===== src/rtl/agc_pkg.sv =====
`timescale 1ns/1ps
// Shared AGC definitions: gain index width/range and controller FSM encoding.
// The mapping stage imports the same gain constants.
package agc_pkg;

    localparam int AGC_GAIN_W   = 6;
    localparam int AGC_GAIN_MAX = 38;

    typedef logic [AGC_GAIN_W-1:0] agc_gain_t;

    localparam int AGC_STATE_W = 2;
    typedef logic [AGC_STATE_W-1:0] agc_state_t;

    localparam agc_state_t AGC_ST_MEASURE = 2'd0;
    localparam agc_state_t AGC_ST_DECIDE  = 2'd1;
    localparam agc_state_t AGC_ST_SETTLE  = 2'd2;

endpackage


===== src/rtl/agc_power_meter.sv =====
`timescale 1ns/1ps
// Window power meter: |sample| accumulation, clip counting and window framing.
// Accepted magnitudes pass through one capture register before they are summed,
// so window_done rises one cycle before the final sum is ready. The
// controller's MEASURE->DECIDE transition absorbs that cycle.
module agc_power_meter #(
    parameter int SAMPLE_W = 8,
    parameter int WIN_LOG2 = 5,
    parameter int CLIP_MAG = 120
) (
    input  logic                clk,
    input  logic                resetn,
    input  logic                i_enable,
    input  logic                i_clear,
    input  logic                i_sample_valid,
    input  logic [SAMPLE_W-1:0] i_sample,
    output logic [SAMPLE_W-1:0] o_mean,
    output logic [WIN_LOG2:0]   o_clips,
    output logic                o_window_done
);

    localparam int                  ACC_W       = SAMPLE_W + WIN_LOG2;
    localparam logic [SAMPLE_W-1:0] LP_CLIP_MAG = SAMPLE_W'(CLIP_MAG);

    logic [SAMPLE_W-1:0] w_abs;
    logic                w_accept;

    logic [SAMPLE_W-1:0] r_abs;
    logic                r_abs_vld;
    logic [WIN_LOG2-1:0] r_count;
    logic                r_last;
    logic [ACC_W-1:0]    r_acc;
    logic [WIN_LOG2:0]   r_clips;

    // Unsigned magnitude; the most negative code maps to 2**(SAMPLE_W-1) without saturation.
    assign w_abs    = i_sample[SAMPLE_W-1] ? (~i_sample + 1'b1) : i_sample;
    // Once the last sample of a window is taken, nothing more is accepted until cleared.
    assign w_accept = i_enable & i_sample_valid & ~r_last;

    // Capture accepted magnitudes and track the position within the window.
    // NOTE: registers use non-blocking assignment so every flop samples pre-edge values.
    always_ff @(posedge clk or negedge resetn) begin
        if (!resetn) begin
            r_abs     <= '0;
            r_abs_vld <= 1'b0;
            r_count   <= '0;
            r_last    <= 1'b0;
        end else if (i_clear) begin
            r_abs     <= '0;
            r_abs_vld <= 1'b0;
            r_count   <= '0;
            r_last    <= 1'b0;
        end else begin
            r_abs_vld <= w_accept;
            if (w_accept) begin
                r_abs   <= w_abs;
                r_count <= r_count + 1'b1;
                if (&r_count) begin
                    r_last <= 1'b1;
                end
            end
        end
    end

    // Sum captured magnitudes and count clipping samples.
    always_ff @(posedge clk or negedge resetn) begin
        if (!resetn) begin
            r_acc   <= '0;
            r_clips <= '0;
        end else if (i_clear) begin
            r_acc   <= '0;
            r_clips <= '0;
        end else if (r_abs_vld) begin
            r_acc <= r_acc + ACC_W'(r_abs);
            if (r_abs >= LP_CLIP_MAG) begin
                r_clips <= r_clips + 1'b1;
            end
        end
    end

    assign o_mean        = r_acc[ACC_W-1:WIN_LOG2];
    assign o_clips       = r_clips;
    assign o_window_done = r_last;

endmodule


===== src/rtl/agc_gain_controller.sv =====
`timescale 1ns/1ps
// Closed-loop AGC controller: per-window gain decision, settle wait and lock tracking.
// Measurement is delegated to agc_power_meter.
module agc_gain_controller
    import agc_pkg::*;
#(
    parameter int SAMPLE_W      = 8,
    parameter int WIN_LOG2      = 5,
    parameter int GAIN_MAX      = AGC_GAIN_MAX,
    parameter int GAIN_INIT     = 38,
    parameter int SETTLE_CYCLES = 16,
    parameter int CLIP_MAG      = 120,
    parameter int CLIP_LIMIT    = 4,
    parameter int STEP_COARSE   = 4,
    parameter int LOCK_WINDOWS  = 4
) (
    input  logic                  clk,
    input  logic                  resetn,
    input  logic                  sample_valid,
    input  logic [SAMPLE_W-1:0]   sample,
    input  logic [SAMPLE_W-1:0]   thresh_hi,
    input  logic [SAMPLE_W-1:0]   thresh_lo,
    input  logic                  freeze,
    output logic [AGC_GAIN_W-1:0] gain_array,
    output logic                  gain_update,
    output logic                  locked
);

    localparam int         LOCK_W    = $clog2(LOCK_WINDOWS + 1);
    localparam int         CLIP_W    = WIN_LOG2 + 1;
    localparam agc_gain_t  LP_GMAX   = AGC_GAIN_W'(GAIN_MAX);
    localparam agc_gain_t  LP_GINIT  = AGC_GAIN_W'(GAIN_INIT);
    localparam agc_gain_t  LP_STEP   = AGC_GAIN_W'(STEP_COARSE);
    localparam logic [CLIP_W-1:0] LP_CLIP_LIMIT = CLIP_W'(CLIP_LIMIT);
    localparam logic [LOCK_W-1:0] LP_LOCK       = LOCK_W'(LOCK_WINDOWS);
    localparam logic [7:0]        LP_SETTLE_END = 8'(SETTLE_CYCLES - 1);

    agc_state_t        r_state;
    agc_gain_t         r_gain;
    logic              r_update;
    logic              r_locked;
    logic [LOCK_W-1:0] r_lock_cnt;
    logic [7:0]        r_settle_cnt;

    logic [SAMPLE_W-1:0] w_mean;
    logic [CLIP_W-1:0]   w_clips;
    logic                w_window_done;
    agc_gain_t           w_req_gain;
    logic                w_in_band;
    logic                w_saturated;
    logic                w_change;
    logic [LOCK_W-1:0]   w_lock_next;

    agc_power_meter #(
        .SAMPLE_W (SAMPLE_W),
        .WIN_LOG2 (WIN_LOG2),
        .CLIP_MAG (CLIP_MAG)
    ) u_meter (
        .clk            (clk),
        .resetn         (resetn),
        .i_enable       (r_state == AGC_ST_MEASURE),
        .i_clear        (r_state == AGC_ST_DECIDE),
        .i_sample_valid (sample_valid),
        .i_sample       (sample),
        .o_mean         (w_mean),
        .o_clips        (w_clips),
        .o_window_done  (w_window_done)
    );

    // Gain request from the finished window, in priority order; a request that
    // cannot move the gain because it is already at a rail is flagged as saturated.
    // NOTE: every signal gets a default before the branches so no latch is inferred.
    always_comb begin
        w_req_gain  = r_gain;
        w_in_band   = 1'b0;
        w_saturated = 1'b0;
        if (!freeze) begin
            if (w_clips >= LP_CLIP_LIMIT) begin
                w_req_gain  = (r_gain > LP_STEP) ? (r_gain - LP_STEP) : '0;
                w_saturated = (r_gain == '0);
            end else if (w_mean > thresh_hi) begin
                if (r_gain == '0) w_saturated = 1'b1;
                else              w_req_gain  = r_gain - 1'b1;
            end else if (w_mean < thresh_lo) begin
                if (r_gain >= LP_GMAX) w_saturated = 1'b1;
                else                   w_req_gain  = r_gain + 1'b1;
            end else begin
                w_in_band = 1'b1;
            end
        end
    end

    assign w_change    = (w_req_gain != r_gain);
    assign w_lock_next = (r_lock_cnt < LP_LOCK) ? (r_lock_cnt + 1'b1) : r_lock_cnt;

    // Controller FSM: wait for a window, apply the decision, then sit out VGA settling.
    always_ff @(posedge clk or negedge resetn) begin
        if (!resetn) begin
            r_state      <= AGC_ST_MEASURE;
            r_gain       <= LP_GINIT;
            r_update     <= 1'b0;
            r_locked     <= 1'b0;
            r_lock_cnt   <= '0;
            r_settle_cnt <= '0;
        end else begin
            r_update <= 1'b0;
            case (r_state)
                AGC_ST_MEASURE: begin
                    if (w_window_done) begin
                        r_state <= AGC_ST_DECIDE;
                    end
                end
                AGC_ST_DECIDE: begin
                    if (w_change) begin
                        r_gain       <= w_req_gain;
                        r_update     <= 1'b1;
                        r_locked     <= 1'b0;
                        r_lock_cnt   <= '0;
                        r_settle_cnt <= LP_SETTLE_END;
                        r_state      <= AGC_ST_SETTLE;
                    end else begin
                        r_state <= AGC_ST_MEASURE;
                        if (w_saturated) begin
                            r_locked   <= 1'b0;
                            r_lock_cnt <= '0;
                        end else if (w_in_band) begin
                            r_lock_cnt <= w_lock_next;
                            if (w_lock_next == LP_LOCK) begin
                                r_locked <= 1'b1;
                            end
                        end
                    end
                end
                AGC_ST_SETTLE: begin
                    if (r_settle_cnt == 8'd0) begin
                        r_state <= AGC_ST_MEASURE;
                    end else begin
                        r_settle_cnt <= r_settle_cnt - 1'b1;
                    end
                end
                default: begin
                    r_state <= AGC_ST_MEASURE;
                end
            endcase
        end
    end

    assign gain_array  = r_gain;
    assign gain_update = r_update;
    assign locked      = r_locked;

endmodule


===== config.mk =====
export PLATFORM = asap7
export DESIGN_NAME = agc_gain_controller
export DESIGN_NICKNAME = d
export VERILOG_FILES = /design/src/rtl/agc_pkg.sv /design/src/rtl/agc_power_meter.sv /design/src/rtl/agc_gain_controller.sv
export SDC_FILE = /design/constraint.sdc
export NUM_CORES = 1
export LEC_CHECK = 0
export BUFFER_PORTS_ARGS = -buffer_cell BUFx3_ASAP7_75t_R
export CORE_ASPECT_RATIO = 1.5
export CORE_MARGIN = 1.2
export CORE_UTILIZATION = 60
export CORNER = TC
export CTS_CLUSTER_SIZE = 8
export DETAILED_ROUTE_END_ITERATION = 16
export PLACE_DENSITY_LB_ADDON = 0.2
export SLEW_MARGIN = 30
export SYNTH_ARGS = -nofsm -noshare
export SYNTH_HDL_FRONTEND = slang
export SYNTH_SLANG_ARGS = --single-unit

===== constraint.sdc =====
# times in ps, capacitances in fF
create_clock -name clk -period 910 [get_ports clk]
set_clock_uncertainty 10 [all_clocks]
set_input_delay 182 -clock clk [delete_from_list [all_inputs] [get_ports clk]]
set_output_delay 182 -clock clk [all_outputs]
set_load 5 [all_outputs]

Word level (Yosys, flattened, before mapping):

Index checks and enable logic that the tools add are counted.

* order comparisons: 7
* muxes and demuxes: 48
* add/subtract/negate cells: 9
* reduce and logical (&&, ||, !) cells: 18
* bitwise gates (word level): 4
* eq/ne operators: 8

Operator list (number)
* two-way mux 6 bit: 10
* two-way mux 8 bit: 5
* two-way mux 13 bit: 2
* two-way mux 1 bit: 20
* one-hot mux 8 bit (2 select lines): 1
* adder 13 x 8 -> 13 bit: 1
* adder 6 x 1 -> 6 bit (second input constant): 2
* two-way mux 3 bit: 4
* two-way mux 5 bit: 2
* AND reduction 2 bit: 5
* nonzero test 2 bit: 5
* adder 8 x 1 -> 8 bit (second input constant): 1
* greater-or-equal comparator 8 x 7 -> 1 bit (second input constant): 1
* > comparator 8 bit: 1
* logical NOT 8 bit: 1
* < comparator 8 bit: 1
* != test 2 bit (second input constant): 4
* NOT 8 bit: 1
* subtractor 8 x 1 -> 8 bit (second input constant): 1
* greater-or-equal comparator 6 x 3 -> 1 bit (second input constant): 1
* greater-or-equal comparator 6 bit (second input constant): 1
* > comparator 6 x 3 -> 1 bit (second input constant): 1
* logical NOT 6 bit: 1
* two-way mux 2 bit: 3
* other kinds (16): 19

* output and inout bits: 8
* logic and storage cells: 106
* register bits after elaboration: 55
* input port bits: 28

Longest topological paths before layout:

Gate-level depths: netlist (run 1).

* depth after elaboration: 9
* gate-level depth with buffers: 14
* depth with buffers taken out: 14

Modules after synthesis:

Synthesis (run 1) repeated with hierarchy kept, for this count alone.

* cells, all modules: 470
* area, all modules: 61.600 µm²

By module, submodules not included
* agc_power_meter: times used 1, seq. area each 12.889 µm², cells each 218, area each 31.318 µm²
* agc_gain_controller: times used 1, seq. area each 7.961 µm², cells each 252, area each 30.283 µm²

Least setup slack after synthesis (run 1):

OpenSTA, ideal clock, no wires.

* path type: in2reg
* from: in thresh_hi[4]
* to: reg r_settle_cnt[1]
* data arrival time: 471.8 ps
* buffers on the path: 1
* data required time: 880.4 ps
* stages: 11
* path slack: 408.6 ps
* setup time: 19.6 ps
* cell sequence: XOR2x1 -> OA211x2 -> OA21x2 -> AO21x2 -> AND2x4 -> AO32x1 -> OA21x2 -> AO21x1 -> BUFx6f -> INVx8 -> OA211x2

* longest elaborated chain between the ends: 7

RTL lines
* start, declared: RTL line agc_gain_controller.sv:21 `input logic [SAMPLE_W-1:0] thresh_hi,`
* > comparator 8 bit: RTL line agc_gain_controller.sv:81 `end else if (w_mean > thresh_hi) begin`
* two-way mux 6 bit: RTL line agc_gain_controller.sv:81
* two-way mux 6 bit: RTL line agc_gain_controller.sv:78 `if (w_clips >= LP_CLIP_LIMIT) begin`
* two-way mux 6 bit: RTL line agc_gain_controller.sv:77 `if (!freeze) begin`
* != test 6 bit: RTL line agc_gain_controller.sv:93 `assign w_change = (w_req_gain != r_gain);`
* != test 2 bit (no source line)
* AND reduction 3 bit (no source line)
* end signal, assigned: RTL line agc_gain_controller.sv:138 `r_settle_cnt <= r_settle_cnt - 1'b1;`
* end, declared: RTL line agc_gain_controller.sv:43 `logic [7:0] r_settle_cnt;`

No other way between the ends.
A chain may end at the register's enable or synchronous reset.

Worst setup path after layout (run 1):

* from: reg u_meter.r_abs[0]
* to: reg u_meter.r_acc[11]

* longest elaborated chain between the ends: 3

RTL lines
* start, declared: RTL line agc_power_meter.sv:28 `logic [SAMPLE_W-1:0] r_abs;`
* start signal, assigned: RTL line agc_power_meter.sv:56 `r_abs <= w_abs;`
* adder 13 x 8 -> 13 bit: RTL line agc_power_meter.sv:74 `r_acc <= r_acc + ACC_W'(r_abs);`
* two-way mux 13 bit: RTL line agc_power_meter.sv:73 `end else if (r_abs_vld) begin`
* two-way mux 13 bit: RTL line agc_power_meter.sv:70 `end else if (i_clear) begin`
* end signal, assigned: RTL line agc_power_meter.sv:74
* end, declared: RTL line agc_power_meter.sv:32 `logic [ACC_W-1:0] r_acc;`

No other way between the ends. The select of a mux whose other input is x is not followed.

==> results of run 1 <==
==> how the worst max path moves through the flow <==
stage          slack, ps  cells after the start              from                end
3_5_place_dp         344                     11      thresh_hi[4]    r_settle_cnt[3]
6_report             400                     14  u_meter.r_abs[0]  u_meter.r_acc[11]
2_1_floorplan        409                     11      thresh_hi[4]    r_settle_cnt[1]
3_3_place_gp         346                     11      thresh_hi[4]    r_settle_cnt[3]
5_1_grt              382                     14  u_meter.r_abs[0]  u_meter.r_acc[11]
4_1_cts              399                     14  u_meter.r_abs[0]  u_meter.r_acc[11]
==> critical path: stages, from the launching register on <==
cell and delay (ps):
DFFASRHQNx1 80, NOR2x1 22, FAx1 21, INVx1 17, FAx1 28, MAJx2 36, MAJx2 31, MAJx2 29
MAJx2 30, FAx1 22, INVx1 21, OR3x1 42, OR3x1 44, XOR2x2 40, AND2x2 20
==> layer usage <==
layer  vias up  track usage  wire length, um
M1        1536            -                -
M2        2264        0.165              333
M3         234        0.205              617
M4          25       0.0176               73
M5           0       0.0216               23
M6           0            0                0
M7           -            0                0
==> Yosys cell counts, types with 2 or more instances <==
cell type    instances  area share
AOI21x1              8       0.016
OAI21x1             23       0.046
AO21x1              14       0.021
AOI211x1             3      0.0091
AOI22x1              2      0.0050
BUFx6f               5       0.013
AO211x2              2      0.0081
NOR2x1              11       0.017
OR4x1                9       0.016
AO221x1              2      0.0050
OA22x2               3      0.0076
OR2x2               14       0.021
BUFx3                5      0.0076
XOR2x2               6       0.017
OA211x2             15       0.030
XNOR2x1              3      0.0091
INVx1               41       0.031
DFFASRHQNx1         55        0.36
BUFx2               13       0.016
OR3x1               36       0.055
OA21x2              11       0.019
AND3x1              31       0.047
FAx1                 4       0.014
AND2x2              25       0.038
NAND2x1             29       0.044
AND4x1               7       0.012
XNOR2x2             16       0.044
AO22x2               2      0.0050
OAI22x1              3      0.0076
OR5x1                2      0.0040
MAJx2                9       0.020
==> sequential cells by signal, indices dropped and copies added (netlist names) <==
register,cells
gain_array,6
u_meter.r_abs_vld,1
locked,1
u_meter.r_acc,13
r_lock_cnt,3
r_state,2
u_meter.o_window_done,1
u_meter.o_clips,6
r_settle_cnt,8
gain_update,1
u_meter.r_count,5
u_meter.r_abs,8
==> per-stage QoR <==
| stage | area [um^2] | hold WS (ps) | total power [W] |
|---|---|---|---|
| final | 64.7 | 45.2 | 0.000393 |
| after detailed placement | 63.9 | 47.5 | 0.000355 |
| after floorplan | 60.1 | 45.0 | 0.000334 |
| after global placement | 63.6 | 47.7 | 0.000351 |
| after global routing | 64.7 | 47.0 | 0.000406 |
| after CTS | 64.7 | 45.9 | 0.000392 |
==> logic make-up (layout without fill, tap and decap cells) <==
group,count (synthesis),after routing,synth area share
and+or+nand+nor,168,168,0.263
AOI/OAI and AO/OA,94,94,0.197
buffers and inverters,65,87,0.0702
DFF,55,55,0.361
xor gates and xnor gates,26,26,0.0732
adders and majority gates,13,13,0.0346
other,1,55,0.000757
==> power by group through the flow <==
stage               logic (W)  registers [W]  clock network (W)
floorplan            0.000207       0.000127                  0
global placement     0.000207       0.000144                  0
detailed placement   0.000211       0.000145                  0
CTS                  0.000212       0.000142          0.0000382
global route         0.000221       0.000145          0.0000399
finish               0.000212       0.000143          0.0000380
==> cell type report <==
type | count | share of cell area
flip-flops and latches | 55 | 0.322
multi-input cells | 301 | 0.507
repair buffers | 37 | 0.0518
inverters | 42 | 0.0300
tie cells | 55 | 0.0372
well taps | 86 | 0.0387
clock buffers | 5 | 0.00788
clock inverters | 3 | 0.00518
==> impl_metrics.ini, run 1 <==
[clock_network]
postCtsSetupBuffers = 0
clk_pin_slew_ps = 33
numCtsBuffers = 5
cts.repair.resized = 0
cts_buffer_depth = 2
htree_levels = 2
cts.sinks = 55
cts_root_buffer = BUFx4
holdBufCountCts = 0
cts_tree = built
clk_latency_ps = 62

[timing]
tightest_slew_ps = 178
slew_headroom = 0.443
maxSlewViolCount = 0
setup_viol = 0
fin_tns_setup_ps = 0
period_minus_slack_ps = 510
hold_viol = 0
period_share = 0.561
setup_ws_ps = 400
fmax_mhz = 1960
grt_setup_unrepaired = no

[outcome]
outcome = finished, final reports clean

[logic_synthesis]
yosysUniqueCellTypes = 44
synthArstFlopShare = 1.00
yosysSeqAreaShare = 0.361
ys_seq_elements = 55
synthFlopType = DFFASRHQNx1
syn_inst = 422
ys.warnings.count = 1
postSynthAreaPerCell_um2 = 0.137
netlist_area_um2 = 57.8

[critical_path]
cp.arrival_ps = 544
regToRegSetupSlack_ps = 400
end_kind = register
reg2reg_depth = 14
cp-start-kind = register
path_max_fanout = 4
cp_data_required_time_ps = 944
r2r-end = u_meter.r_acc[11]
path_class = register to register
r2r_start = u_meter.r_abs[0]

[routing]
dr.pass1.iters = 6
routed_wl_um = 1050
drc = 0
wl_per_cell_um = 1.79
final_antenna_net_count = 0
drt_iter0_drc = 95
vias_per_cell = 6.95
vias = 4059

[power]
p_switching_w = 0.000169
swShare = 0.431
power_leakage_nw = 46.6
combinationalPowerShare = 0.540
p_clk_frac = 0.097
power_frac_seq = 0.363
p_per_area_mw_per_mm2 = 6070
internal_power_w = 0.000223
ir_worst_vdd_mv = 2.13

[placement]
placedCellCount = 576
portBuffers = 35
place.gp.congestion = 0.595
hpwl_um = 815
pre_cts_slack_ps = 344

[finish]
nFillCells = 499
layout-drive-gt1-share = 0.311
nets = 529
final_cells = 584
n_antenna_cell = 0
area_growth_pct = 12.0
multiInputGateArea_um2 = 32.8
layout_common_cells = 55 x DFFASRHQNx1, 55 x TIEHIx1, 41 x INVx1
regArea_um2 = 20.8
post-route-util = 0.702

[floorplanning]
io_pins = 36
die_area_um2 = 150
num_rows = 43
core_um2 = 92.2
start_util = 0.627
fp.dieW_um = 10.4
die-height_um = 14.4

[global_routing]
grtUsageTotal = 0.0854
overflow = 0
grt_max_degree = 56
grt_pass1_wl_um = 1720
grt_pass1_vias = 3804

[hold_path]
whs_path_depth = 1
holdCritStartpoint = locked
hold_class = register to register
min_to = locked

[run]
drv_cap = 0
No activity file was read; power rests on OpenSTA's default activity.
==> run 2: changes to the inputs <==
Settings changed: CORE_UTILIZATION 60 to 55.
Clock period 910 ps to 430 ps, I/O delays scaled along.
==> impl_metrics.ini, run 2 (synthesis gave the netlist of run 1 again) <==
[finish]
layout-drive-gt1-share = 0.372
n_antenna_cell = 0
design_area_um2 = 69.0
nets = 574
regMostFlops = u_meter.r_acc
final_cells = 633
area_growth_pct = 19.4
largest_reg_flops = 13
layout_commonest_cell = BUFx3
largestRegisters = u_meter.r_acc x13, r_settle_cnt x8, u_meter.r_abs x8
layout_common_cells = 77 x BUFx3, 55 x DFFASRHQNx1, 55 x TIEHIx1

[global_routing]
grt_pass1_vias = 4096
overflow = 0
grt_max_degree = 56
grt_pass1_wl_um = 1810
grtUsageTotal = 0.0847

[clock_network]
htree_levels = 2
clk_latency_ps = 61
numCtsBuffers = 5
cts_root_buffer = BUFx4
clk_pin_slew_ps = 31
cts_buffer_depth = 2
cts_tree = built
cts.sinks = 55
holdBufCountCts = 0

[timing]
setup_ws_ps = -34.3
fin_tns_setup_ps = -83.1
period_share = 1.08
setup_viol = 4
fmax_mhz = 2150
tightest_slew_ps = 184
grt_setup_unrepaired = yes
maxSlewViolCount = 0
hold_viol = 0
slew_headroom = 0.425
period_minus_slack_ps = 464

[placement]
placedCellCount = 623
place.gp.congestion = 0.589
portBuffers = 35
dpl_cell_area_um2 = 67.9
pre_cts_slack_ps = -31.2
hpwl_um = 860

[floorplanning]
start_util = 0.572
fp.dieW_um = 10.8
die_area_um2 = 161
core_um2 = 101
num_rows = 45
io_pins = 36
die-height_um = 15.0

[hold_path]
min_to = u_meter.r_abs[7]
whs_path_depth = 3
hold_class = input pin to register
holdCritStartpoint = sample[6]

[critical_path]
cp.arrival_ps = 498
crit_buf_inv = 2
path_max_fanout = 4
reg2reg_depth = 14
slowest_delay_ps = 69
crit_top_cell = MAJx2
cp_top_family = adder cells
crit_chain = NOR2x1 > FAx1 > INVx1 > FAx1 > MAJx2 > MAJx2 > MAJx2 > MAJx2 > FAx1 > INVx1 > OR3x1 > OR3x1 > XOR2x2 > AND2x2
cp_data_required_time_ps = 464
regToRegSetupSlack_ps = -34
r2r_start = u_meter.r_abs[0]
cp-start-kind = register
path_class = register to register
end_kind = register
crit_slowest_cell = DFFASRHQNx1
r2r-end = u_meter.r_acc[11]

[routing]
routed_wl_um = 1090
wl_per_cell_um = 1.72
vias_per_cell = 6.56
dr.pass1.iters = 4
vias = 4152
drc = 0
final_antenna_net_count = 0
drt_iter0_drc = 93

[power]
ir_worst_vdd_mv = 3.10
power_leakage_nw = 54.1
p_total_w = 0.000879
p_per_area_mw_per_mm2 = 12700

[outcome]
outcome = finished with violations
violations = setup timing

[run]
drv_cap = 0
-- run 2: how the worst max path moves through the flow --
stage	start	end	slack (ps)	cells after the start
after detailed placement	u_meter.r_abs[0]	u_meter.r_acc[11]	-31	14
after global placement	u_meter.r_acc[0]	u_meter.r_acc[11]	-24	14
after global routing	u_meter.r_abs[0]	u_meter.r_acc[11]	-51	14
final	u_meter.r_abs[0]	u_meter.r_acc[11]	-34	14
after CTS	u_meter.r_abs[0]	u_meter.r_acc[11]	-36	14
after floorplan	u_meter.r_abs[0]	u_meter.r_acc[11]	-39	14
-- run 2: worst reg2reg max path, delay by kind of cell, from the launching register on --
family	cells	stage delay (ps)
XOR/XNOR	1	38
adder cells (fa/ha/maj)	7	185
buffers and inverters	2	34
flip-flops	1	69
AND/OR/NAND/NOR	4	113
-- run 2: layer usage --
layer,wire [um],share of wire,global-route usage,vias to the layer above
M3,647,0.60,0.205,173
M4,62,0.057,0.0154,27
M2,337,0.31,0.157,2326
M5,39,0.036,0.0259,0
M1,-,-,-,1626
M6,0,0,0,0
M7,0,0,0,-
-- run 2: power breakdown --
group	switching [W]	total (W)	internal (W)
clock network	0.0000504	0.0000768	0.0000264
logic	0.000251	0.000524	0.000273
registers	0.0000653	0.000278	0.000213
-- run 2: metrics by stage --
stage / hold slack, ps / util
detailed placement: 47.9 / 0.672
finish: 31.3 / 0.683
global route: 31.3 / 0.683
CTS: 31.3 / 0.682
global placement: 47.0 / 0.672
floorplan: 45.0 / -
-- run 2: repair_timing --
item | 4_1_cts | 5_1_grt
gates resized for setup | 2 | 1
setup buffers | 2 | 0
endpoints found under the setup margin | 4 | 14
pin swaps | 5 | 2
-- run 2: layout make-up --
cell class,instances,area [um^2]
clock inverters,2,0.204
clock buffers,6,0.583
inverters,42,1.94
fillers,576,32.1
multi-input cells,301,32.9
tie cells,55,2.41
flip-flops and latches,55,20.8
well taps,90,2.62
repair buffers,82,7.46
==> run 3: changes to the inputs <==
Settings changed: BUFFER_PORTS_ARGS -buffer_cell BUFx3_ASAP7_75t_R to -buffer_cell BUFx4_ASAP7_75t_R.
==> impl_metrics.ini, run 3 (synthesis gave the netlist of run 1 again) <==
[power]
combinationalPowerShare = 0.598
p_clk_frac = 0.092
power_leakage_nw = 54.7
internal_power_w = 0.000512
power_frac_seq = 0.310
swShare = 0.419
ir_worst_vdd_mv = 3.38
p_switching_w = 0.000370
p_per_area_mw_per_mm2 = 12600

[critical_path]
end_kind = register
cp.arrival_ps = 506
cp-start-kind = register
reg2reg_depth = 14
cp_data_required_time_ps = 465
path_class = register to register
path_max_fanout = 4

[finish]
final_cells = 635
area_growth_pct = 21.1
layout_common_cells = 55 x DFFASRHQNx1, 55 x TIEHIx1, 47 x BUFx3
regMostFlops = u_meter.r_acc
design_area_um2 = 69.9
largest_reg_flops = 13
layout-drive-gt1-share = 0.376
largestRegisters = u_meter.r_acc x13, r_settle_cnt x8, u_meter.r_abs x8
nets = 576
n_antenna_cell = 0

[clock_network]
htree_levels = 2
cts_buffer_depth = 2
cts.sinks = 55
cts_root_buffer = BUFx4
cts_tree = built
holdBufCountCts = 0
clk_latency_ps = 63
clk_pin_slew_ps = 33
numCtsBuffers = 5

[global_routing]
grt_pass1_wl_um = 1820
grt_util_m4 = 0.0159
grt_pass1_vias = 4142
overflow = 0
grt_max_degree = 56
gr-usage-m2 = 0.156
m3_usage = 0.214
grtUsageTotal = 0.0865
top_usage_layer = M3

[run]
drv_cap = 0

[routing]
vias_per_cell = 6.60
dr.pass1.iters = 4
drc = 0
wl_per_cell_um = 1.74
final_antenna_net_count = 0
vias = 4189
routed_wl_um = 1110
drt_iter0_drc = 133

[timing]
fmax_mhz = 2130
period_minus_slack_ps = 470
fin_tns_setup_ps = -112
tightest_slew_ps = 145
fin_hold_ws_ps = 35.7
slew_headroom = 0.546
period_share = 1.09
maxSlewViolCount = 0
setup_ws_ps = -40.4
hold_viol = 0
setup_viol = 4
grt_setup_unrepaired = yes

[floorplanning]
die-height_um = 15.0
die_area_um2 = 161
fp.dieW_um = 10.8
start_util = 0.572
core_um2 = 101
io_pins = 36
num_rows = 45

[placement]
hpwl_um = 867
dpl_cell_area_um2 = 68.2
placedCellCount = 623
portBuffers = 35
place.gp.congestion = 0.596

[hold_path]
hold_class = input pin to asynchronous set/reset pin

[outcome]
violations = setup timing
outcome = finished with violations
[run 3: cell types whose count changed in the layout (fill, tap and decap cells not counted), sizes merged]
cell,before,now
BUF,88,89
CKINVDC,0,2
INV,44,43
[run 3: worst paths after layout]
path	endpoint	startpoint	slack, ps
max	u_meter.r_acc[11]	u_meter.r_abs[0]	-40
min	u_meter.r_acc[5]	resetn	36
max reg2reg	u_meter.r_acc[11]	u_meter.r_abs[0]	-40
min reg2reg	locked	locked	46
max in group asynchronous	gain_array[5]	resetn	308
min in group clk	u_meter.r_abs[7]	sample[6]	38
[run 3: stage by stage]
step / worst slack [ps] / total power, W / utilization
5_1_grt: -53.6 / 0.000914 / 0.692
2_1_floorplan: -39.1 / 0.000706 / -
4_1_cts: -38.0 / 0.000877 / 0.690
3_5_place_dp: -31.9 / 0.000795 / 0.675
6_report: -40.4 / 0.000882 / 0.692
3_3_place_gp: -25.0 / 0.000787 / 0.675
[run 3: area by class of cell]
cell class                      instances  area (um^2)
Multi-Input combinational cell        301         32.9
Fill cell                             546         31.1
Sequential cell                        55         20.8
Timing Repair Buffer                   84         7.98
Tap cell                               90         2.62
Tie cell                               55         2.41
Inverter                               42         1.95
Clock inverter                          3        0.729
Clock buffer                            5        0.510
[run 3: routing by layer]
metal  wire [um]  vias up
M7             0        -
M6             0        0
M5            33        0
M4            58       33
M3           672      181
M2           343     2346
M1             -     1629
[run 3: power by group through the flow]
stage | clock network (W) | registers (W) | logic (W)
finish | 0.0000812 | 0.000274 | 0.000527
global route | 0.0000861 | 0.000278 | 0.000550
CTS | 0.0000813 | 0.000275 | 0.000521
detailed placement | 0 | 0.000279 | 0.000515
global placement | 0 | 0.000278 | 0.000509
floorplan | 0 | 0.000269 | 0.000437
[run 3: critical path, stage by stage, from the launching register on]
cell and delay, ps:
DFFASRHQNx1 69, NOR2x1 21, FAx1 20, INVx1 17, FAx1 23, MAJx2 34, MAJx2 30, MAJx2 29
MAJx2 28, FAx1 22, INVx1 18, OR3x1 34, OR3x1 40, XOR2x2 37, AND2x2 19
[run 3: timing repair]
item / CTS / global route
setup endpoints to repair: 4 / 14
gates resized for setup: 2 / 2
pin swaps: 5 / 3
setup buffers: 2 / 2
